File: config.mk
export PLATFORM = asap7
export DESIGN_NAME = reg_file_banked
export DESIGN_NICKNAME = d
export VERILOG_FILES = /design/src/rtl/reg_file_banked.sv
export SDC_FILE = /design/constraint.sdc
export NUM_CORES = 1
export LEC_CHECK = 0
export ABC_AREA = 1
export BUFFER_PORTS_ARGS = -buffer_cell BUFx2_ASAP7_75t_R
export CORE_MARGIN = 2
export CORE_UTILIZATION = 50
export CORNER = BC
export DETAILED_ROUTE_END_ITERATION = 6
export GPL_TIMING_DRIVEN = 0
export HOLD_SLACK_MARGIN = 3.0
export PLACE_DENSITY = 0.74
export SYNTH_ARGS = -nofsm -noshare
export SYNTH_HDL_FRONTEND = slang
export SYNTH_SLANG_ARGS = --single-unit
File: constraint.sdc
# times in ps, capacitances in fF
create_clock -name CLK -period 590 [get_ports CLK]
set_clock_uncertainty 5 [all_clocks]
set_input_delay 29.5 -clock CLK [delete_from_list [all_inputs] [get_ports CLK]]
set_output_delay 29.5 -clock CLK [all_outputs]
set_load 10 [all_outputs]
File: src/rtl/reg_file_banked.sv
// Banked register file: independent X/Y reads, a write port on ADRX, optional write bypass,
// a hardware clear sequencer, and single-cycle shadow save/restore of the low registers.
//
// Ports:
//   CLK             system clock; all state changes on the rising edge
//   RST             synchronous active-high reset; starts a full clear
//   ADRX / ADRY     X read address (also the write address) / Y read address
//   DIN, WR         write data and write enable
//   CLR             one-cycle pulse that starts a clear sequence
//   SAVE / RESTORE  copy the low registers to / from the shadow bank
//   DX_OUT / DY_OUT combinational read data
//   BUSY            high while the clear sequence is running
module reg_file_banked #(
    parameter int DATA_W   = 8,
    parameter int ADDR_W   = 5,
    parameter int SHADOW_N = 8,
    parameter int BYPASS   = 1
) (
    input  logic              CLK,
    input  logic              RST,
    input  logic [ADDR_W-1:0] ADRX,
    input  logic [ADDR_W-1:0] ADRY,
    input  logic [DATA_W-1:0] DIN,
    input  logic              WR,
    input  logic              CLR,
    input  logic              SAVE,
    input  logic              RESTORE,
    output logic [DATA_W-1:0] DX_OUT,
    output logic [DATA_W-1:0] DY_OUT,
    output logic              BUSY
);

    localparam int DEPTH = 2 ** ADDR_W;

    localparam logic [0:0] IDLE     = 1'b0;
    localparam logic [0:0] CLEARING = 1'b1;

    localparam logic [ADDR_W:0] LAST_IDX = (ADDR_W + 1)'(DEPTH - 1);
    localparam logic [ADDR_W:0] SH_LIM   = (ADDR_W + 1)'(SHADOW_N);
    localparam logic [ADDR_W:0] IDX_ONE  = (ADDR_W + 1)'(1);

    logic [0:0]        state;
    logic [ADDR_W:0]   idx;
    logic [DATA_W-1:0] ram    [DEPTH];
    logic [DATA_W-1:0] shadow [SHADOW_N];

    logic do_save;
    logic do_rest;
    logic wr_ok;

    // SAVE and RESTORE together cancel each other; a restore owns the low registers
    // for that cycle, so a write landing there is dropped.
    assign do_save = SAVE & ~RESTORE;
    assign do_rest = RESTORE & ~SAVE;
    assign wr_ok   = WR & ~(do_rest & ({1'b0, ADRX} < SH_LIM));

    assign BUSY = (state == CLEARING);

    always_ff @(posedge CLK) begin
        if (RST) begin
            state <= CLEARING;
            idx   <= '0;
            for (int i = 0; i < SHADOW_N; i++) begin
                shadow[i] <= '0;
            end
        end else begin
            unique case (state)
                CLEARING: begin
                    ram[idx[ADDR_W-1:0]] <= '0;
                    idx <= idx + IDX_ONE;
                    if (idx == LAST_IDX) begin
                        state <= IDLE;
                    end
                end
                default: begin
                    if (CLR) begin
                        state <= CLEARING;
                        idx   <= '0;
                    end
                    if (do_save) begin
                        for (int i = 0; i < SHADOW_N; i++) begin
                            shadow[i] <= ram[i];
                        end
                    end
                    if (do_rest) begin
                        for (int i = 0; i < SHADOW_N; i++) begin
                            ram[i] <= shadow[i];
                        end
                    end
                    if (wr_ok) begin
                        ram[ADRX] <= DIN;
                    end
                end
            endcase
        end
    end

    // Bypass forwards DIN even when a concurrent restore discards the write.
    always_comb begin
        DX_OUT = ram[ADRX];
        DY_OUT = ram[ADRY];
        if ((BYPASS != 0) && WR) begin
            DX_OUT = DIN;
            if (ADRY == ADRX) begin
                DY_OUT = DIN;
            end
        end
        if (BUSY) begin
            DX_OUT = '0;
            DY_OUT = '0;
        end
    end

endmodule

File: asap7_excerpts/config.mk
# Some lines of asap7/config.mk
# A value set with ?= is a default, which the design's own settings replace.
export DONT_USE_CELLS          = *x1p*_ASAP7* *xp*_ASAP7*
export DONT_USE_CELLS          += SDF* ICG*
export IO_PLACER_H             ?= M4
export IO_PLACER_V             ?= M5
export MIN_ROUTING_LAYER       ?= M2
export MIN_CLK_ROUTING_LAYER   ?= M4
export MAX_ROUTING_LAYER       ?= M7
File: asap7_excerpts/tech.lef
# Some lines of asap7/lef/asap7_tech_1x_201209.lef
LAYER M1
  TYPE ROUTING ;
  DIRECTION VERTICAL ;
  PITCH 0.036 ;
  WIDTH 0.018 ;
END M1
LAYER M2
  TYPE ROUTING ;
  DIRECTION HORIZONTAL ;
  WIDTH 0.018 ;
  PITCH 0.045 0.036 ;
END M2
LAYER M3
  TYPE ROUTING ;
  DIRECTION VERTICAL ;
  PITCH 0.036 ;
  WIDTH 0.018 ;
END M3
LAYER M4
  TYPE ROUTING ;
  DIRECTION HORIZONTAL ;
  PITCH 0.048 ;
  WIDTH 0.024 ;
END M4
LAYER M5
  TYPE ROUTING ;
  DIRECTION VERTICAL ;
  PITCH 0.048 ;
  WIDTH 0.024 ;
END M5
LAYER M6
  TYPE ROUTING ;
  DIRECTION HORIZONTAL ;
  PITCH 0.064 ;
  WIDTH 0.032 ;
END M6
LAYER M7
  TYPE ROUTING ;
  DIRECTION VERTICAL ;
  PITCH 0.064 ;
  WIDTH 0.032 ;
  TYPE ROUTING ;
  DIRECTION VERTICAL ;
END M7
# Some lines of asap7/lef/asap7sc7p5t_28_R_1x_220121a.lef
SITE asap7sc7p5t
  CLASS CORE ;
  SIZE 0.054 BY 0.270 ;
END asap7sc7p5t
File: asap7_excerpts/setRC.tcl
# Some lines of asap7/setRC.tcl
# kohm/um and fF/um, for estimates until the routed wires are extracted.
set_layer_rc -layer M2 -resistance 4.62311E-02 -capacitance 1.84542E-01
set_layer_rc -layer M3 -resistance 3.63251E-02 -capacitance 1.53955E-01
set_layer_rc -layer M4 -resistance 2.03083E-02 -capacitance 1.89434E-01
set_layer_rc -layer M5 -resistance 1.93005E-02 -capacitance 1.71593E-01
set_layer_rc -layer M6 -resistance 1.18619E-02 -capacitance 1.76146E-01
set_layer_rc -layer M7 -resistance 1.25311E-02 -capacitance 1.47030E-01
set_wire_rc -signal -resistance 3.23151E-02 -capacitance 1.73323E-01
set_wire_rc -clock -resistance 5.13971E-02 -capacitance 1.44549E-01
File: asap7_excerpts/cells.lib
/* Parts of the Liberty data used for synthesis and timing (excerpt, values as in the source). It
   holds, for a selection of cell families, the type with the most instances after synthesis of run
   1. Some cells of the worst setup path after layout of run 1 are included. Delay tables are given
   for some arcs of that path, cut to the rows and columns near its slews and loads. Of an arc's
   conditions, only those that set its delay on the path are kept. All files have the units and
   conditions of the first. Other cells, attributes and tables are omitted. */
/* asap7/lib/NLDM/asap7sc7p5t_AO_RVT_FF_nldm_211120.lib.gz */
library (asap7sc7p5t_AO_RVT_FF_nldm_211120) {
  delay_model : table_lookup;
  capacitive_load_unit (1,ff);
  leakage_power_unit : "1pW";
  time_unit : "1ps";
  voltage_unit : "1V";
  nom_temperature : 0;
  nom_voltage : 0.77;
  operating_conditions (PVT_0P77V_0C) {
    process : 1;
    temperature : 0;
    voltage : 0.77;
  }
  lu_table_template (delay_template_7x7_x1) {
    variable_1 : input_net_transition;
    variable_2 : total_output_net_capacitance;
  }
  cell (AO21x1_ASAP7_75t_R) {
    area : 0.08748;
    leakage_power () {
      value : 82.0151;
    }
    pin (Y) {
      direction : output;
      function : "(A1 * A2) + (B)";
      max_capacitance : 46.08;
    }
    pin (A1) {
      direction : input;
      capacitance : 0.620008;
      rise_capacitance : 0.620008;
      fall_capacitance : 0.611597;
    }
    pin (A2) {
      direction : input;
      capacitance : 0.634173;
      rise_capacitance : 0.634173;
      fall_capacitance : 0.634001;
    }
    pin (B) {
      direction : input;
      capacitance : 0.634463;
      rise_capacitance : 0.626818;
      fall_capacitance : 0.634463;
    }
  }
  cell (AOI21x1_ASAP7_75t_R) {
    area : 0.11664;
    pin (Y) {
      direction : output;
      function : "(!A1 * !B) + (!A2 * !B)";
      max_capacitance : 23.04;
      timing () {
        related_pin : "B";
        timing_sense : negative_unate;
        timing_type : combinational;
        when : "(A1 * !A2)";
        cell_rise (delay_template_7x7_x1) {
          index_1 ("40, 80, 160");
          index_2 ("1.44, 2.88");
          values ( \
            "17.8209, 23.0963", \
            "23.0274, 29.9133", \
            "30.3598, 39.3327" \
          );
        }
      }
    }
    pin (A1) {
      direction : input;
      capacitance : 1.23979;
      rise_capacitance : 1.22328;
      fall_capacitance : 1.23979;
    }
    pin (A2) {
      direction : input;
      capacitance : 1.08977;
      rise_capacitance : 1.08884;
      fall_capacitance : 1.08977;
    }
    pin (B) {
      direction : input;
      capacitance : 1.24162;
      rise_capacitance : 1.24162;
      fall_capacitance : 1.23913;
    }
  }
}
/* asap7/lib/NLDM/asap7sc7p5t_INVBUF_RVT_FF_nldm_220122.lib.gz */
library (asap7sc7p5t_INVBUF_RVT_FF_nldm_211120) {
  lu_table_template (delay_template_7x7_x1) {
    variable_1 : input_net_transition;
    variable_2 : total_output_net_capacitance;
  }
  cell (BUFx2_ASAP7_75t_R) {
    area : 0.0729;
    pin (Y) {
      direction : output;
      function : "A";
      max_capacitance : 92.16;
      timing () {
        related_pin : "A";
        timing_sense : positive_unate;
        timing_type : combinational;
        cell_rise (delay_template_7x7_x1) {
          index_1 ("5, 10, 20, 40");
          index_2 ("5.76, 11.52");
          values ( \
            "19.2469, 27.0069", \
            "20.7855, 28.5441", \
            "23.4934, 31.2509", \
            "27.2907, 35.1222" \
          );
        }
        cell_fall (delay_template_7x7_x1) {
          index_1 ("20, 40, 80");
          index_2 ("5.76, 11.52, 23.04, 46.08");
          values ( \
            "24.1683, 31.066, 44.5322, 71.325", \
            "29.1814, 36.1697, 49.6531, 76.4239", \
            "36.0939, 43.2757, 56.7233, 83.4518" \
          );
        }
      }
    }
    pin (A) {
      direction : input;
      capacitance : 0.577042;
      rise_capacitance : 0.577042;
      fall_capacitance : 0.576706;
    }
  }
  cell (INVx1_ASAP7_75t_R) {
    area : 0.04374;
    leakage_power () {
      value : 32.6162;
    }
    pin (Y) {
      direction : output;
      function : "!A";
      max_capacitance : 46.08;
      timing () {
        related_pin : "A";
        timing_sense : negative_unate;
        timing_type : combinational;
        cell_fall (delay_template_7x7_x1) {
          index_1 ("20, 40");
          index_2 ("2.88, 5.76");
          values ( \
            "14.3589, 21.2492", \
            "18.6943, 27.2499" \
          );
        }
      }
    }
    pin (A) {
      direction : input;
      capacitance : 0.683716;
      rise_capacitance : 0.683678;
      fall_capacitance : 0.683716;
    }
  }
}
/* asap7/lib/NLDM/asap7sc7p5t_OA_RVT_FF_nldm_211120.lib.gz */
library (asap7sc7p5t_OA_RVT_FF_nldm_211120) {
  lu_table_template (delay_template_7x7_x1) {
    variable_1 : input_net_transition;
    variable_2 : total_output_net_capacitance;
  }
  cell (OAI21x1_ASAP7_75t_R) {
    area : 0.11664;
    leakage_power () {
      value : 91.5746;
    }
    pin (Y) {
      direction : output;
      function : "(!A1 * !A2) + (!B)";
      max_capacitance : 46.08;
      timing () {
        related_pin : "B";
        timing_sense : negative_unate;
        timing_type : combinational;
        when : "(!A1 * A2)";
        cell_fall (delay_template_7x7_x1) {
          index_1 ("20, 40, 80");
          index_2 ("0.72, 1.44");
          values ( \
            "9.66994, 11.7389", \
            "12.1052, 14.8063", \
            "15.1958, 18.5703" \
          );
        }
      }
    }
    pin (A1) {
      direction : input;
      capacitance : 1.23921;
      rise_capacitance : 1.23921;
      fall_capacitance : 1.22492;
    }
    pin (A2) {
      direction : input;
      capacitance : 1.07892;
      rise_capacitance : 1.07761;
      fall_capacitance : 1.07892;
    }
    pin (B) {
      direction : input;
      capacitance : 1.37889;
      rise_capacitance : 1.37827;
      fall_capacitance : 1.37889;
    }
  }
}
/* asap7/lib/NLDM/asap7sc7p5t_SIMPLE_RVT_FF_nldm_211120.lib.gz */
library (asap7sc7p5t_SIMPLE_RVT_FF_nldm_250407) {
  lu_table_template (delay_template_7x7) {
    variable_1 : input_net_transition;
    variable_2 : total_output_net_capacitance;
  }
  cell (NAND2x1_ASAP7_75t_R) {
    area : 0.08748;
    cell_leakage_power : 73.0228;
    leakage_power () {
      value : 73.0228;
    }
    pin (Y) {
      direction : output;
      function : "(!A) + (!B)";
      max_capacitance : 46.08;
      timing () {
        related_pin : "B";
        timing_sense : negative_unate;
        timing_type : combinational;
        cell_rise (delay_template_7x7) {
          index_1 ("20, 40");
          index_2 ("0.72, 1.44, 2.88, 5.76");
          values ( \
            "10.0462, 12.84, 17.2648, 25.0184", \
            "13.3297, 16.99, 22.7989, 31.8865" \
          );
        }
      }
    }
    pin (A) {
      direction : input;
      capacitance : 1.07898;
      rise_capacitance : 1.07898;
      fall_capacitance : 1.04531;
    }
    pin (B) {
      direction : input;
      capacitance : 1.08055;
      rise_capacitance : 1.07894;
      fall_capacitance : 1.08055;
    }
  }
}
/* asap7/lib/NLDM/asap7sc7p5t_SEQ_RVT_FF_nldm_220123.lib */
library (asap7sc7p5t_SEQ_RVT_FF_nldm_220123) {
  cell (DFFHQNx1_ASAP7_75t_R) {
    area : 0.2916;
    leakage_power () {
      value : 150.698;
    }
    pin (QN) {
      direction : output;
      function : "IQN";
      max_capacitance : 46.08;
    }
    pin (CLK) {
      direction : input;
      capacitance : 0.52201;
      rise_capacitance : 0.517449;
      fall_capacitance : 0.52201;
    }
    pin (D) {
      direction : input;
      capacitance : 0.62135;
      rise_capacitance : 0.62135;
      fall_capacitance : 0.619256;
    }
    ff (IQN,IQNN) {
      clocked_on : "CLK";
      next_state : "!D";
    }
  }
}
### The excerpt's cells in the synthesized netlist of run 1

Instances and area
* OAI21x1: count 342, area 39.891 um2
* DFFHQNx1: count 327, area 95.353 um2
* NAND2x1: count 325, area 28.431 um2
* AO21x1: count 310, area 27.119 um2
* AOI21x1: count 242, area 28.227 um2
* INVx1: count 221, area 9.667 um2
* BUFx2: count 155, area 11.300 um2
* types not in the excerpt (24): count 575, area 69.984 um2
* total: count 2497, area 309.971 um2

### Cell delays on the worst setup path of the routed design of run 1

Loads are pin plus wire capacitance. Wire resistance can move a delay away from a plain table lookup.

* path type: input -> output
* arrival at the input port: 29.5 ps

Arc by arc
* BUFx2: pins A -> Y, edge in and out rise -> rise, wire delay to the input 0.2 ps, input slew 0.6 ps, fanout 9, output load 7.08 fF, cell delay 19.3 ps, arrival at the output 49.0 ps
* INVx1: pins A -> Y, edge in and out rise -> fall, wire delay to the input 0.9 ps, input slew 25.0 ps, fanout 5, output load 3.72 fF, cell delay 17.5 ps, arrival at the output 67.4 ps
* BUFx2: pins A -> Y, edge in and out fall -> fall, wire delay to the input 0.2 ps, input slew 24.0 ps, fanout 10, output load 12.29 fF, cell delay 31.8 ps, arrival at the output 99.4 ps
* BUFx2: pins A -> Y, edge in and out fall -> fall, wire delay to the input 1.2 ps, input slew 36.3 ps, fanout 10, output load 19.80 fF, cell delay 42.7 ps, arrival at the output 143.4 ps
* AOI21x1: pins B -> Y, edge in and out fall -> rise, wire delay to the input 4.4 ps, input slew 58.3 ps, fanout 1, output load 1.59 fF, cell delay 20.8 ps, arrival at the output 168.6 ps
* OAI21x1: pins B -> Y, edge in and out rise -> fall, wire delay to the input 0.1 ps, input slew 24.9 ps, fanout 1, output load 1.29 fF, cell delay 12.0 ps, arrival at the output 180.7 ps
* AOI21x1: pins A2 -> Y, edge in and out fall -> rise, wire delay to the input 0.2 ps, input slew 16.9 ps, fanout 1, output load 1.69 fF, cell delay 12.7 ps, arrival at the output 193.6 ps
* OAI21x1: pins A2 -> Y, edge in and out rise -> fall, wire delay to the input 0.3 ps, input slew 25.6 ps, fanout 1, output load 2.79 fF, cell delay 13.8 ps, arrival at the output 207.7 ps
* NAND2x1: pins B -> Y, edge in and out fall -> rise, wire delay to the input 0.5 ps, input slew 27.8 ps, fanout 1, output load 1.78 fF, cell delay 15.5 ps, arrival at the output 223.7 ps
* AOI21x1: pins A2 -> Y, edge in and out rise -> fall, wire delay to the input 0.3 ps, input slew 18.3 ps, fanout 1, output load 1.87 fF, cell delay 10.6 ps, arrival at the output 234.6 ps
* AOI21x1: pins A1 -> Y, edge in and out fall -> rise, wire delay to the input 0.4 ps, input slew 19.5 ps, fanout 1, output load 2.08 fF, cell delay 13.5 ps, arrival at the output 248.5 ps
* BUFx2: pins A -> Y, edge in and out rise -> rise, wire delay to the input 0.5 ps, input slew 20.1 ps, fanout 1, output load 10.27 fF, cell delay 28.9 ps, arrival at the output 277.9 ps

* data arrival time: 279.0 ps
* required time: 555.5 ps
* path slack: 276.5 ps

==> key figures, run 1 <==
Critical path
  • Signal arrival time at the worst endpoint: 279 ps
  • Worst R2R Start: BUSY
  • Highest fanout seen on the critical path: 10
  • Type of the worst setup path: in -> out
  • Cell family with most CP delay: buffers and inverters
  • Stage delay of the slowest cell on the critical path: 43 ps
  • Cell Chain, Critical Path: BUFx2 -> INVx1 -> BUFx2 -> BUFx2 -> AOI21x1 -> OAI21x1 -> AOI21x1 -> OAI21x1 -> NAND2x1 -> AOI21x1 -> AOI21x1 -> BUFx2
  • Crit start category: input port
  • Endpoint of the worst-slack reg-to-reg timing path: ram[13][6]
  • Count of buffer and inverter cells on the critical path: 5
  • Register-to-Register Setup Slack: 289 ps
  • Required time worst endpoint: 556 ps
  • Cell with the largest stage delay on the worst path: BUFx2
  • Worst reg-to-reg path cell count: 9
  • Kind of capture point of the worst setup path: primary output

Placed design
  • Half-perimeter wire length after detailed placement: 7.82 mm
  • Cell area after placement: 318 um2
  • Worst setup slack after placement: ~290 ps
  • Final weighted congestion of routability-driven global placement: 0.749
  • Number of buffers inserted by port buffering: 31

Route
  • Total wire length after detailed routing: 10.7 mm
  • DR iter-0 viols: 658
  • DRC violations left: 0
  • Drt wl/cell: 3.88 um
  • Post-detailed-route via-to-cell ratio: 9.32
  • Remaining antenna violation count: 0
  • Routed vias: 25700
  • Drt first pass iters: 4

Layout
  • Fillers: 2955
  • Antenna cells: 0
  • Final design instance area without fill: 326 um2
  • Fin nets: 2582
  • Share of cells above drive strength 1: 0.174
  • Layout-stage area growth over the synthesis result: 5.27%
  • Post-layout util: 0.535

Yosys
  • Prevailing post-synth register cell: DFFHQNx1
  • Number of warning messages in the yosys log: 1
  • Flops & latches, synth: around 330
  • Async S/R FF share, synth: 0
  • Avg Cell Area, Syn: 0.124 um2
  • Area of the mapped netlist: 310 um2
  • Number of unique standard cell types used by synthesis: 31
  • Gate count after technology mapping: about 2500
  • Sequential fraction of the synthesis area: 0.308
  • Syn_nets: 2521

CTS
  • Clock buffer count from CTS: 19
  • Clock transition at the register clock pins on the worst setup and hold paths after CTS: 20 ps
  • Clock Tree Buf Depth: 3
  • Clock insertion delay at the later pin of the skew report: 76 ps
  • Level count of the clock H-tree: 1
  • Library cell used as clock root buffer: BUFx8
  • # Post-CTS Setup Buffers: 0
  • Clock tree from TritonCTS: built
  • Number of sinks driven by the clock tree: 327

Floorplanning
  • Die Footprint: 835 um2
  • I/O pin count: 41
  • Effective utilization at floorplan: 0.508
  • Die H: 28.9 um
  • Core area: 610 um2
  • Cell Rows: just over 90
  • Horizontal extent of the die: ~29 um

Global routing
  • Wire length of the first global-routing pass: 14.6 mm
  • Tot GR Track Use: 0.148
  • GRT Residual Overflow: 0
  • Maximum number of pins on one net before global-route repair: 26
  • Via count of the first global-routing pass: 21900

Timing
  • Number of setup violations in the final report: 0
  • Count of final max-slew check failures: 0
  • Final worst setup slack: 276 ps
  • Share of the clock period used by the worst path after layout: 0.531
  • Final sum of negative setup slack: 0 ps
  • Unrepaired setup endpoints after global routing: false
  • Final hold vios: 0
  • Actual slew at the worst max-slew pin: approximately 95 ps
  • Worst slew slack as a fraction of its limit: 0.703
  • Timing-limited maximum frequency: 3.19 GHz
  • Minimum period implied by the final worst setup slack: 314 ps

Pwr
  • Sequential power share: 0.475
  • Power dissipated by switching net loads: 0.000540 W
  • Combinational group share of total power: 0.163
  • Leakage: 205 nW
  • Design internal power: roughly 0.0013 W
  • Worst vdd ir: 2860 uV
  • Net switching share of the total power: 0.299
  • Clock network fraction of total power: 0.362
  • Power density over cell area: ~5500 mW/mm2

Run status
  • Run status: completed

Worst hold path
  • Number of stages on the worst hold path: 6
  • Worst hold path endpoint: BUSY
  • Hold Crit Start: CLR
  • Worst min-delay path category: in -> reg

Job
  • Maximum Capacitance Violations: 0
## worst min-delay path, delay by kind of cell
family	cells	cell delay, ps
buf+inv	4	47
compound gates	1	16
simple gates	1	11
## metrics by stage
stage / power, W / cells / hold slack, ps
2_1_floorplan: 0.00111 / 2497 / 29.1
3_3_place_gp: 0.00117 / 2710 / 29.9
3_5_place_dp: 0.00117 / 2710 / 30.0
4_1_cts: 0.00179 / 2752 / 5.97
5_1_grt: 0.00183 / 2752 / 11.2
6_report: 0.00181 / 2752 / 9.01
## power groups by stage
stage               Clock (W)  Sequential, W  Combinational (W)
floorplan                   0       0.000886           0.000225
global placement            0       0.000889           0.000280
detailed placement          0       0.000889           0.000281
CTS                  0.000653       0.000860           0.000283
global route         0.000675       0.000858           0.000294
finish               0.000655       0.000858           0.000294
## Yosys cell counts (3+ instances only)
| master | count | area share |
|---|---|---|
| OAI21x1 | 342 | 0.13 |
| DFFHQNx1 | 327 | 0.31 |
| NAND2x1 | 325 | 0.092 |
| AO21x1 | 310 | 0.087 |
| AOI21x1 | 242 | 0.091 |
| INVx1 | 221 | 0.031 |
| NAND3x1 | 204 | 0.11 |
| BUFx2 | 155 | 0.036 |
| OA21x2 | 77 | 0.025 |
| AND2x2 | 69 | 0.019 |
| AO32x1 | 64 | 0.024 |
| NOR2x1 | 60 | 0.017 |
| BUFx3 | 39 | 0.011 |
| AND3x1 | 18 | 0.0051 |
| BUFx4f | 14 | 0.0053 |
| OAI22x1 | 4 | 0.0019 |
| XOR2x2 | 4 | 0.0021 |
| NAND2x2 | 3 | 0.0014 |
| OA211x2 | 3 | 0.0011 |
## flip-flops by register name, summed over array words and instances (netlist names)
register and count:
idx 6, ram 256, shadow 64, BUSY 1
## how the worst max path moves through the flow
| stage | from | to | slack (ps) | depth (start not counted) |
|---|---|---|---|---|
| floorplan | ADRY[1] | DY_OUT[2] | 336 | 11 |
| global placement | ADRY[1] | DY_OUT[1] | 287 | 12 |
| detailed placement | ADRY[1] | DY_OUT[1] | 285 | 12 |
| CTS | ADRY[1] | DY_OUT[1] | 285 | 12 |
| global route | ADRY[1] | DY_OUT[1] | 276 | 12 |
| finish | ADRY[1] | DY_OUT[1] | 276 | 12 |
## layout by cell type, fill, tap and decap left out, types with 2 or more instances in the layout
master | Yosys | layout
OAI21x1 | 342 | 342
DFFHQNx1 | 327 | 327
NAND2x1 | 325 | 325
AO21x1 | 310 | 310
AOI21x1 | 242 | 242
INVx1 | 221 | 221
NAND3x1 | 204 | 204
BUFx2 | 155 | 199
OA21x2 | 77 | 77
AND2x2 | 69 | 69
AO32x1 | 64 | 64
NOR2x1 | 60 | 60
BUFx3 | 39 | 39
AND3x1 | 18 | 18
BUFx4f | 14 | 16
BUFx16f | 0 | 16
OAI22x1 | 4 | 4
XOR2x2 | 4 | 4
NAND2x2 | 3 | 3
INVx3 | 1 | 3
OA211x2 | 3 | 3
BUFx8 | 0 | 3
NOR2x2 | 2 | 2
BUFx6f | 2 | 2
INVx2 | 2 | 2
NOR3x1 | 2 | 2
## cell families (layout without fill, tap and decap cells)
logic type / count (synthesis) / after routing / share of synthesized area
compound gates: 1046 / 1046 / 0.362
simple gates: 685 / 685 / 0.243
buf+inv: 435 / 508 / 0.0858
flops: 327 / 327 / 0.308
xor+xnor: 4 / 4 / 0.00207
## metal layers
layer / up-vias / share of wire / GRT usage / wire [um]
M6: 2 / 0.0067 / 0 / 71
M3: 2761 / 0.45 / 0.287 / 4810
M7: - / 0 / 0 / 0
M1: 8603 / - / - / -
M2: 13600 / 0.29 / 0.296 / 3080
M5: 76 / 0.078 / 0.0666 / 835
M4: 651 / 0.18 / 0.0764 / 1880
## repair_timing
action                    in CTS  in global routing
resized for setup              0                  0
hold endpoints to repair      11                  0
hold buffers                   9                  0
## layout make-up
| class | instances | area (um2) | area share |
|---|---|---|---|
| multi-input cells | 1735 | 188 | 0.576 |
| inverters | 224 | 9.86 | 0.0302 |
| well taps | 182 | 5.31 | 0.0163 |
| clock inverters | 7 | 1.50 | 0.00460 |
| repair buffers | 40 | 2.92 | 0.00894 |
| flip-flops and latches | 327 | 95.4 | 0.292 |
| plain buffers | 211 | 16.7 | 0.0513 |
| clock buffers | 26 | 6.62 | 0.0203 |
Note: power is estimated with default switching activity, not from simulation.
==> run 2, diff against run 1 <==
--- a/config.mk
+++ b/config.mk
@@ -5,7 +5,7 @@
 export SDC_FILE = /design/constraint.sdc
 export NUM_CORES = 1
 export LEC_CHECK = 0
-export ABC_AREA = 1
+export ABC_AREA = 0
 export BUFFER_PORTS_ARGS = -buffer_cell BUFx2_ASAP7_75t_R
 export CORE_MARGIN = 2
 export CORE_UTILIZATION = 50
==> constraint.sdc (replaced) <==
# times in ps, capacitances in fF
create_clock -name CLK -period 311 [get_ports CLK]
set_clock_uncertainty 5 [all_clocks]
set_input_delay 15.55 -clock CLK [delete_from_list [all_inputs] [get_ports CLK]]
set_output_delay 15.55 -clock CLK [all_outputs]
set_load 10 [all_outputs]
==> run 2 against run 1 <==
Utilization rose by 0.39 points; area after synthesis fell by 11%; final cell count fell by 9.2%; clock-buffer cell count did not move; clock power rose by 82%.
==> key figures, run 2 <==
Run status
  • Run status: completed (unchanged)

Critical path
  • Required time worst endpoint: 290 ps (was 556 ps)
  • Worst R2R Start: BUSY (unchanged)
  • Highest fanout seen on the critical path: 3 (was 10)
  • Cell Chain, Critical Path: NAND2x1 -> OA211x2 -> OR3x1 -> AO33x2 -> OA211x2 -> AO21x1 -> BUFx2 (was BUFx2 -> INVx1 -> BUFx2 -> BUFx2 -> AOI21x1 -> OAI21x1 -> AOI21x1 -> OAI21x1 -> NAND2x1 -> AOI21x1 -> AOI21x1 -> BUFx2)
  • Crit start category: register (was input port)
  • Kind of capture point of the worst setup path: primary output (unchanged)
  • Worst reg-to-reg path cell count: 6 (was 9)
  • Endpoint of the worst-slack reg-to-reg timing path: ram[13][5] (was ram[13][6])
  • Most common cell on crit path: OA211x2
  • Cell with the largest stage delay on the worst path: DFFHQNx1 (was BUFx2)
  • Register-to-Register Setup Slack: 31 ps (was 289 ps)
  • Cell family with most CP delay: compound AO/OA/AOI/OAI gates (was buffers and inverters)
  • Signal arrival time at the worst endpoint: 286 ps (was 279 ps)
  • Count of buffer and inverter cells on the critical path: 1 (was 5)
  • Stage delay of the slowest cell on the critical path: 52 ps (was 43 ps)
  • Type of the worst setup path: reg -> out (was in -> out)

Route
  • Routed vias: 24400 (was 25700)
  • DR iter-0 viols: 799 (was 658)
  • Drt first pass iters: 5 (was 4)
  • Total wire length after detailed routing: 9.62 mm (was 10.7 mm)
  • Post-detailed-route via-to-cell ratio: 9.76 (was 9.32)
  • DRC violations left: 0 (unchanged)
  • Drt wl/cell: 3.85 um (was 3.88 um)
  • Remaining antenna violation count: 0 (unchanged)

Layout
  • Sequential standard cell area: 95.4 um2 (unchanged)
  • Fillers: 2771 (was 2955)
  • Flip-flop count of the largest register after layout: 256 (unchanged)
  • Most common cell after layout, fill and taps aside: DFFHQNx1 (was OAI21x1)
  • Final design instance area without fill: 293 um2 (was 326 um2)
  • Largest registers ranked by flip-flop count: ram: 256 flops, shadow: 64 flops, idx: 6 flops (unchanged)
  • Antenna cells: 0 (unchanged)
  • Combined area of the multi-input logic cells: 159 um2 (was 188 um2)
  • Final instance count without filler cells: 2498 (was 2752)
  • Share of cells above drive strength 1: 0.271 (was 0.174)
  • Most used cells in the layout excluding fill and tap cells: DFFHQNx1, BUFx2, NAND2x1 (was OAI21x1, DFFHQNx1, NAND2x1)
  • Fin nets: 2340 (was 2582)
  • Register with the highest flop count: ram (unchanged)
  • Layout-stage area growth over the synthesis result: 6.05% (was 5.27%)

Yosys
  • Largest area contributor in the netlist: DFFHQNx1 (unchanged)
  • Syn_nets: 2257 (was 2521)
  • Commonest cells in the synthesized netlist: DFFHQNx1, NAND2x1, BUFx2 (was OAI21x1, DFFHQNx1, NAND2x1)
  • Gate count after technology mapping: 2233 (was 2497)
  • Area contributors post-synth: DFFHQNx1, OA211x2, NAND2x1 (was DFFHQNx1, OAI21x1, NAND3x1)
  • Area of the mapped netlist: 276 um2 (was 310 um2)
  • Flops & latches, synth: 327 (unchanged)
  • Async S/R FF share, synth: 0 (unchanged)
  • Sequential fraction of the synthesis area: 0.345 (was 0.308)
  • Top cell type's share of synthesized area: 0.345 (was 0.308)
  • Number of warning messages in the yosys log: 1 (unchanged)
  • Prevailing post-synth register cell: DFFHQNx1 (unchanged)
  • Number of unique standard cell types used by synthesis: 41 (was 31)
  • Avg Cell Area, Syn: 0.124 um2 (about the same)
  • Cell with the most instances after synthesis: DFFHQNx1 (was OAI21x1)

Global routing
  • Tot GR Track Use: 0.145 (was 0.148)
  • GRT Residual Overflow: 0 (unchanged)
  • Maximum number of pins on one net before global-route repair: 26 (unchanged)
  • Via count of the first global-routing pass: 20600 (was 21900)
  • Wire length of the first global-routing pass: 13.4 mm (was 14.6 mm)

Placed design
  • Number of buffers inserted by port buffering: 33 (was 31)
  • Cell area after placement: 284 um2 (was 318 um2)
  • Worst setup slack after placement: 29.9 ps (was 285 ps)
  • Half-perimeter wire length after detailed placement: 7.23 mm (was 7.82 mm)
  • Final weighted congestion of routability-driven global placement: 0.717 (was 0.749)
  • Cell total after placement: 2438 (was 2710)

Pwr
  • Worst vdd ir: 5400 uV (was 2860 uV)
  • Leakage: 196 nW (was 205 nW)
  • Power density over cell area: 11600 mW/mm2 (was 5540 mW/mm2)

Timing
  • Final worst setup slack: 4.06 ps (was 276 ps)
  • Worst hold slack after final layout: 5.62 ps (was 9.01 ps)
  • Worst slew slack as a fraction of its limit: 0.528 (was 0.703)
  • Minimum period implied by the final worst setup slack: 307 ps
  • Actual slew at the worst max-slew pin: 151 ps (was 95.1 ps)
  • Unrepaired setup endpoints after global routing: false (unchanged)
  • Timing-limited maximum frequency: 3.26 GHz
  • Share of the clock period used by the worst path after layout: 0.987
  • Final sum of negative setup slack: 0 ps (unchanged)
  • Final hold vios: 0 (unchanged)
  • Count of final max-slew check failures: 0 (unchanged)
  • Number of setup violations in the final report: 0 (unchanged)

CTS
  • # Post-CTS Setup Buffers: 0 (unchanged)
  • Number of sinks driven by the clock tree: 327 (unchanged)
  • Clock Tree Buf Depth: 3 (unchanged)
  • Clock buffer count from CTS: 18 (was 19)
  • Clock transition at the register clock pins on the worst setup and hold paths after CTS: 16 ps (was 20 ps)
  • Clock tree from TritonCTS: built (unchanged)
  • Post-CTS resize count: 0 (unchanged)
  • Clock insertion delay at the later pin of the skew report: 71 ps (was 76 ps)
  • Level count of the clock H-tree: 1 (unchanged)
  • Library cell used as clock root buffer: BUFx8 (unchanged)

Floorplanning
  • Core area: 544 um2 (was 610 um2)
  • Cell Rows: 86 (was 91)
  • Effective utilization at floorplan: 0.508 (about the same)
  • Horizontal extent of the die: 27.5 um (was 28.9 um)
  • I/O pin count: 41 (unchanged)
  • Die H: 27.5 um (was 28.9 um)
  • Die Footprint: 757 um2 (was 835 um2)

Worst hold path
  • Hold Crit Start: CLR (unchanged)
  • Worst hold path endpoint: idx[3] (was BUSY)
  • Number of stages on the worst hold path: 6 (unchanged)
  • Worst min-delay path category: in -> reg (unchanged)

Job
  • Maximum Capacitance Violations: 0 (unchanged)
[run 2: cell count changes in the layout (fill, tap and decap cells not counted), sizes merged, moves of 114 or more]
cell   delta
OA211   +153
NAND2   -115
AOI21   -142
OR3     +166
AND3    +114
AO21    -128
OAI21   -210
NAND3   -204
[run 2: power by group]
part | internal (W) | switching (W)
Clock | 0.000605 | 0.000582
Sequential | 0.00164 | 0.0000577
Combinational | 0.000210 | 0.000298
Total | 0.00246 | 0.000938
[run 2: cell families (layout without fill, tap and decap cells)]
family / count (synthesis) / count (layout) / share of synthesized area
simple gates: 801 / 801 / 0.261
compound gates: 742 / 742 / 0.310
buf+inv: 356 / 449 / 0.0795
flops: 327 / 327 / 0.345
xor+xnor: 7 / 7 / 0.00406
[run 2: tightest hold or removal path: cells and delay by family]
kind	cells	cell delay, ps
AO/OA/AOI/OAI	1	17
buffers and inverters	4	46
AND/OR/NAND/NOR	1	13
[run 2: layer usage]
metal	wire length, um	vias up	global-route usage
M7	21	-	0.00286
M6	40	13	0.00273
M5	571	45	0.0489
M4	1680	487	0.0609
M3	4450	2837	0.290
M2	2850	12800	0.305
M1	-	8153	-
[run 2: stage by stage]
step	utilization	total power, W
2_1_floorplan	-	0.00213
3_3_place_gp	0.522	0.00223
3_5_place_dp	0.522	0.00223
4_1_cts	0.539	0.00337
5_1_grt	0.539	0.00344
6_report	0.539	0.00340
[run 2: how the worst max path moves through the flow]
stage	start	endpoint	slack, ps	cells after the start
after floorplan	ADRX[0]	DX_OUT[0]	75	9
after global placement	ADRX[1]	DX_OUT[5]	29	9
after detailed placement	ADRX[1]	DX_OUT[5]	30	9
after CTS	ram[31][3]	DY_OUT[3]	4	7
after global routing	ram[31][3]	DY_OUT[3]	1	7
final	ram[31][3]	DY_OUT[3]	4	7
[run 2: what timing repair did]
| action | in CTS | in global routing |
|---|---|---|
| hold buffers | 30 | 0 |
| hold endpoints to repair | 151 | 0 |
| setup endpoints to repair | 0 | 0 |
[run 2: layout make-up]
| cell class | count | area share |
|---|---|---|
| Clock inverter | 4 | 0.00134 |
| Sequential cell | 327 | 0.325 |
| Clock buffer | 26 | 0.0229 |
| Inverter | 160 | 0.0242 |
| Timing Repair Buffer | 63 | 0.0157 |
| Multi-Input combinational cell | 1550 | 0.543 |
| Buffer | 196 | 0.0508 |
| Tap cell | 172 | 0.0171 |
==> run 3, diff against run 2 <==
--- a/config.mk
+++ b/config.mk
@@ -7,13 +7,16 @@
 export LEC_CHECK = 0
 export ABC_AREA = 0
 export BUFFER_PORTS_ARGS = -buffer_cell BUFx2_ASAP7_75t_R
+export CAP_MARGIN = 20
+export CELL_PAD_IN_SITES_DETAIL_PLACEMENT = 0
+export CELL_PAD_IN_SITES_GLOBAL_PLACEMENT = 1
 export CORE_MARGIN = 2
 export CORE_UTILIZATION = 50
 export CORNER = BC
 export DETAILED_ROUTE_END_ITERATION = 6
 export GPL_TIMING_DRIVEN = 0
 export HOLD_SLACK_MARGIN = 3.0
-export PLACE_DENSITY = 0.74
+export PLACE_DENSITY = 0.88
 export SYNTH_ARGS = -nofsm -noshare
 export SYNTH_HDL_FRONTEND = slang
 export SYNTH_SLANG_ARGS = --single-unit
==> run 3 against run 2 <==
Via count up 0.56%; setup slack gained 4.0 ps; sequential cell count is the same; utilization increased by 0.094 points; die area stayed put; first-iteration DRC count decreased by 6.8%; sequential share of layout area down 0.057 points; sequential power is essentially flat; clock-buffer cell count is 1 lower.
==> key figures, run 3 (synthesis gave the netlist of run 2 again) <==
Global routing
  • Maximum number of pins on one net before global-route repair: 24 (was 26)
  • Wire length of the first global-routing pass: 13.7 mm (was 13.4 mm)
  • GRT Residual Overflow: 0 (unchanged)
  • Via count of the first global-routing pass: 20400 (was 20600)
  • Tot GR Track Use: 0.149 (was 0.145)

Pwr
  • Combinational group share of total power: 0.148 (was 0.150)
  • Total power after layout: 0.00346 W (was 0.00340 W)
  • Clock network fraction of total power: 0.360 (was 0.350)
  • Design internal power: 0.00252 W (was 0.00246 W)
  • Power dissipated by switching net loads: 0.000941 W (was 0.000938 W)
  • Worst vdd ir: 5380 uV (was 5400 uV)
  • Leakage: 197 nW (was 196 nW)
  • Net switching share of the total power: 0.272 (was 0.276)
  • Power density over cell area: 11800 mW/mm2 (was 11600 mW/mm2)
  • Sequential power share: 0.492 (was 0.501)

Layout
  • Fillers: 2846 (was 2771)
  • Most common cell after layout, fill and taps aside: DFFHQNx1 (unchanged)
  • Register with the highest flop count: ram (unchanged)
  • Largest registers ranked by flip-flop count: ram: 256 flops, shadow: 64 flops, idx: 6 flops (unchanged)
  • Final instance count without filler cells: 2495 (was 2498)
  • Share of cells above drive strength 1: 0.270 (was 0.271)
  • Fin nets: 2339 (was 2340)
  • Flip-flop count of the largest register after layout: 256 (unchanged)
  • Layout-stage area growth over the synthesis result: 6.23% (was 6.05%)
  • Most used cells in the layout excluding fill and tap cells: DFFHQNx1, BUFx2, NAND2x1 (unchanged)
  • Final design instance area without fill: 294 um2 (was 293 um2)
  • Antenna cells: 0 (unchanged)

CTS
  • Level count of the clock H-tree: 1 (unchanged)
  • Library cell used as clock root buffer: BUFx8 (unchanged)
  • Number of sinks driven by the clock tree: 327 (unchanged)
  • Clock Tree Buf Depth: 3 (unchanged)
  • Clock tree from TritonCTS: built (unchanged)
  • Clock insertion delay at the later pin of the skew report: 71 ps (about the same)
  • Clock transition at the register clock pins on the worst setup and hold paths after CTS: 14 ps (was 16 ps)
  • Clock buffer count from CTS: 19 (was 18)
  • # Post-CTS Setup Buffers: 0 (unchanged)

Worst hold path
  • Hold Crit Start: DIN[7] (was CLR)
  • Worst min-delay path category: in -> reg (unchanged)

Critical path
  • Signal arrival time at the worst endpoint: 282 ps (was 286 ps)
  • Type of the worst setup path: reg -> out (unchanged)
  • Highest fanout seen on the critical path: 3 (unchanged)
  • Crit start category: register (unchanged)
  • Worst setup startpoint: ram[25][3] (was ram[31][3])
  • Worst R2R Start: BUSY (unchanged)
  • Required time worst endpoint: 290 ps (about the same)
  • Kind of capture point of the worst setup path: primary output (unchanged)

Timing
  • Number of setup violations in the final report: 0 (unchanged)
  • Worst slew slack as a fraction of its limit: 0.579 (was 0.528)
  • Final hold vios: 0 (unchanged)
  • Count of final max-slew check failures: 0 (unchanged)
  • Final sum of negative setup slack: 0 ps (unchanged)
  • Share of the clock period used by the worst path after layout: 0.974 (was 0.987)
  • Timing-limited maximum frequency: 3.30 GHz (was 3.26 GHz)
  • Minimum period implied by the final worst setup slack: 303 ps (was 307 ps)
  • Actual slew at the worst max-slew pin: 135 ps (was 151 ps)
  • Unrepaired setup endpoints after global routing: false (unchanged)

Route
  • Remaining antenna violation count: 0 (unchanged)
  • Drt first pass iters: 6 (was 5)
  • DRC violations left: 0 (unchanged)
  • DR iter-0 viols: 745 (was 799)
  • Total wire length after detailed routing: 9.90 mm (was 9.62 mm)
  • Drt wl/cell: 3.97 um (was 3.85 um)
  • Post-detailed-route via-to-cell ratio: 9.83 (was 9.76)
  • Routed vias: 24500 (was 24400)

Job
  • Maximum Capacitance Violations: 0 (unchanged)

Run status
  • Run status: completed (unchanged)

Placed design
  • Number of buffers inserted by port buffering: 33 (unchanged)
  • Cell area after placement: 284 um2 (unchanged)
  • Cell total after placement: 2438 (unchanged)
  • Final weighted congestion of routability-driven global placement: 0.730 (was 0.717)
  • Half-perimeter wire length after detailed placement: 7.39 mm (was 7.23 mm)

Floorplanning
  • Die H: 27.5 um (unchanged)
  • Cell Rows: 86 (unchanged)
  • I/O pin count: 41 (unchanged)
  • Core area: 544 um2 (unchanged)
  • Horizontal extent of the die: 27.5 um (unchanged)
  • Die Footprint: 757 um2 (unchanged)
  • Effective utilization at floorplan: 0.508 (unchanged)
-- run 3: timing repair --
| item | CTS | global route |
|---|---|---|
| hold buffers | 28 | 0 |
| hold endpoints to repair | 153 | 0 |
| resized for setup | 0 | 0 |
| endpoints found under the setup margin | 0 | 0 |
-- run 3: layout make-up --
class                      instances  area [um2]  area share
buffer                           196        14.9      0.0507
clock buffer                      25        7.19      0.0245
clock inverter                     4       0.569     0.00194
inverter                         160        7.09      0.0241
multi-input combinational       1550         159       0.542
sequential                       327        95.4       0.325
tap                              172        5.02      0.0171
timing repair buffer              61        4.45      0.0151
-- run 3: worst paths after layout --
check                  end  slack [ps]  cells past startpoint
max              DY_OUT[3]           8                      7
min              ram[8][7]           5                      6
max reg2reg     ram[17][2]          43                      8
min reg2reg  shadow[1][14]          26                      1
-- run 3: critical path, stage by stage, from the launching register on --
cell and delay (ps):
DFFHQNx1 52, NAND2x1 9, OA211x2 28, OR3x1 21, AO33x2 31, OA211x2 22
AO21x1 19, BUFx2 27
-- run 3: per-layer routing --
| layer | track usage | part of all wire | routed length (um) | up-vias |
|---|---|---|---|---|
| M5 | 0.0477 | 0.056 | 555 | 28 |
| M2 | 0.334 | 0.31 | 3110 | 13000 |
| M7 | 0.00286 | 0.0025 | 25 | - |
| M6 | 0 | 0.0027 | 27 | 6 |
| M1 | - | - | - | 8149 |
| M3 | 0.293 | 0.46 | 4520 | 2886 |
| M4 | 0.0504 | 0.17 | 1670 | 405 |
-- run 3: power by group through the flow --
stage | combinational, W | clock [W] | sequential, W
after detailed placement | 0.000485 | 0 | 0.00175
final | 0.000512 | 0.00125 | 0.00170
after global placement | 0.000481 | 0 | 0.00175
after CTS | 0.000494 | 0.00124 | 0.00170
after global routing | 0.000515 | 0.00128 | 0.00170
after floorplan | 0.000385 | 0 | 0.00174
-- run 3: metrics by stage --
step           setup WS, ps  hold WS, ps  utilization
2_1_floorplan          74.8         21.9            -
3_3_place_gp           26.2         29.4        0.522
3_5_place_dp           25.2         29.6        0.522
4_1_cts                4.91         3.01        0.540
5_1_grt               0.896         5.31        0.540
6_report               8.09         5.29        0.540
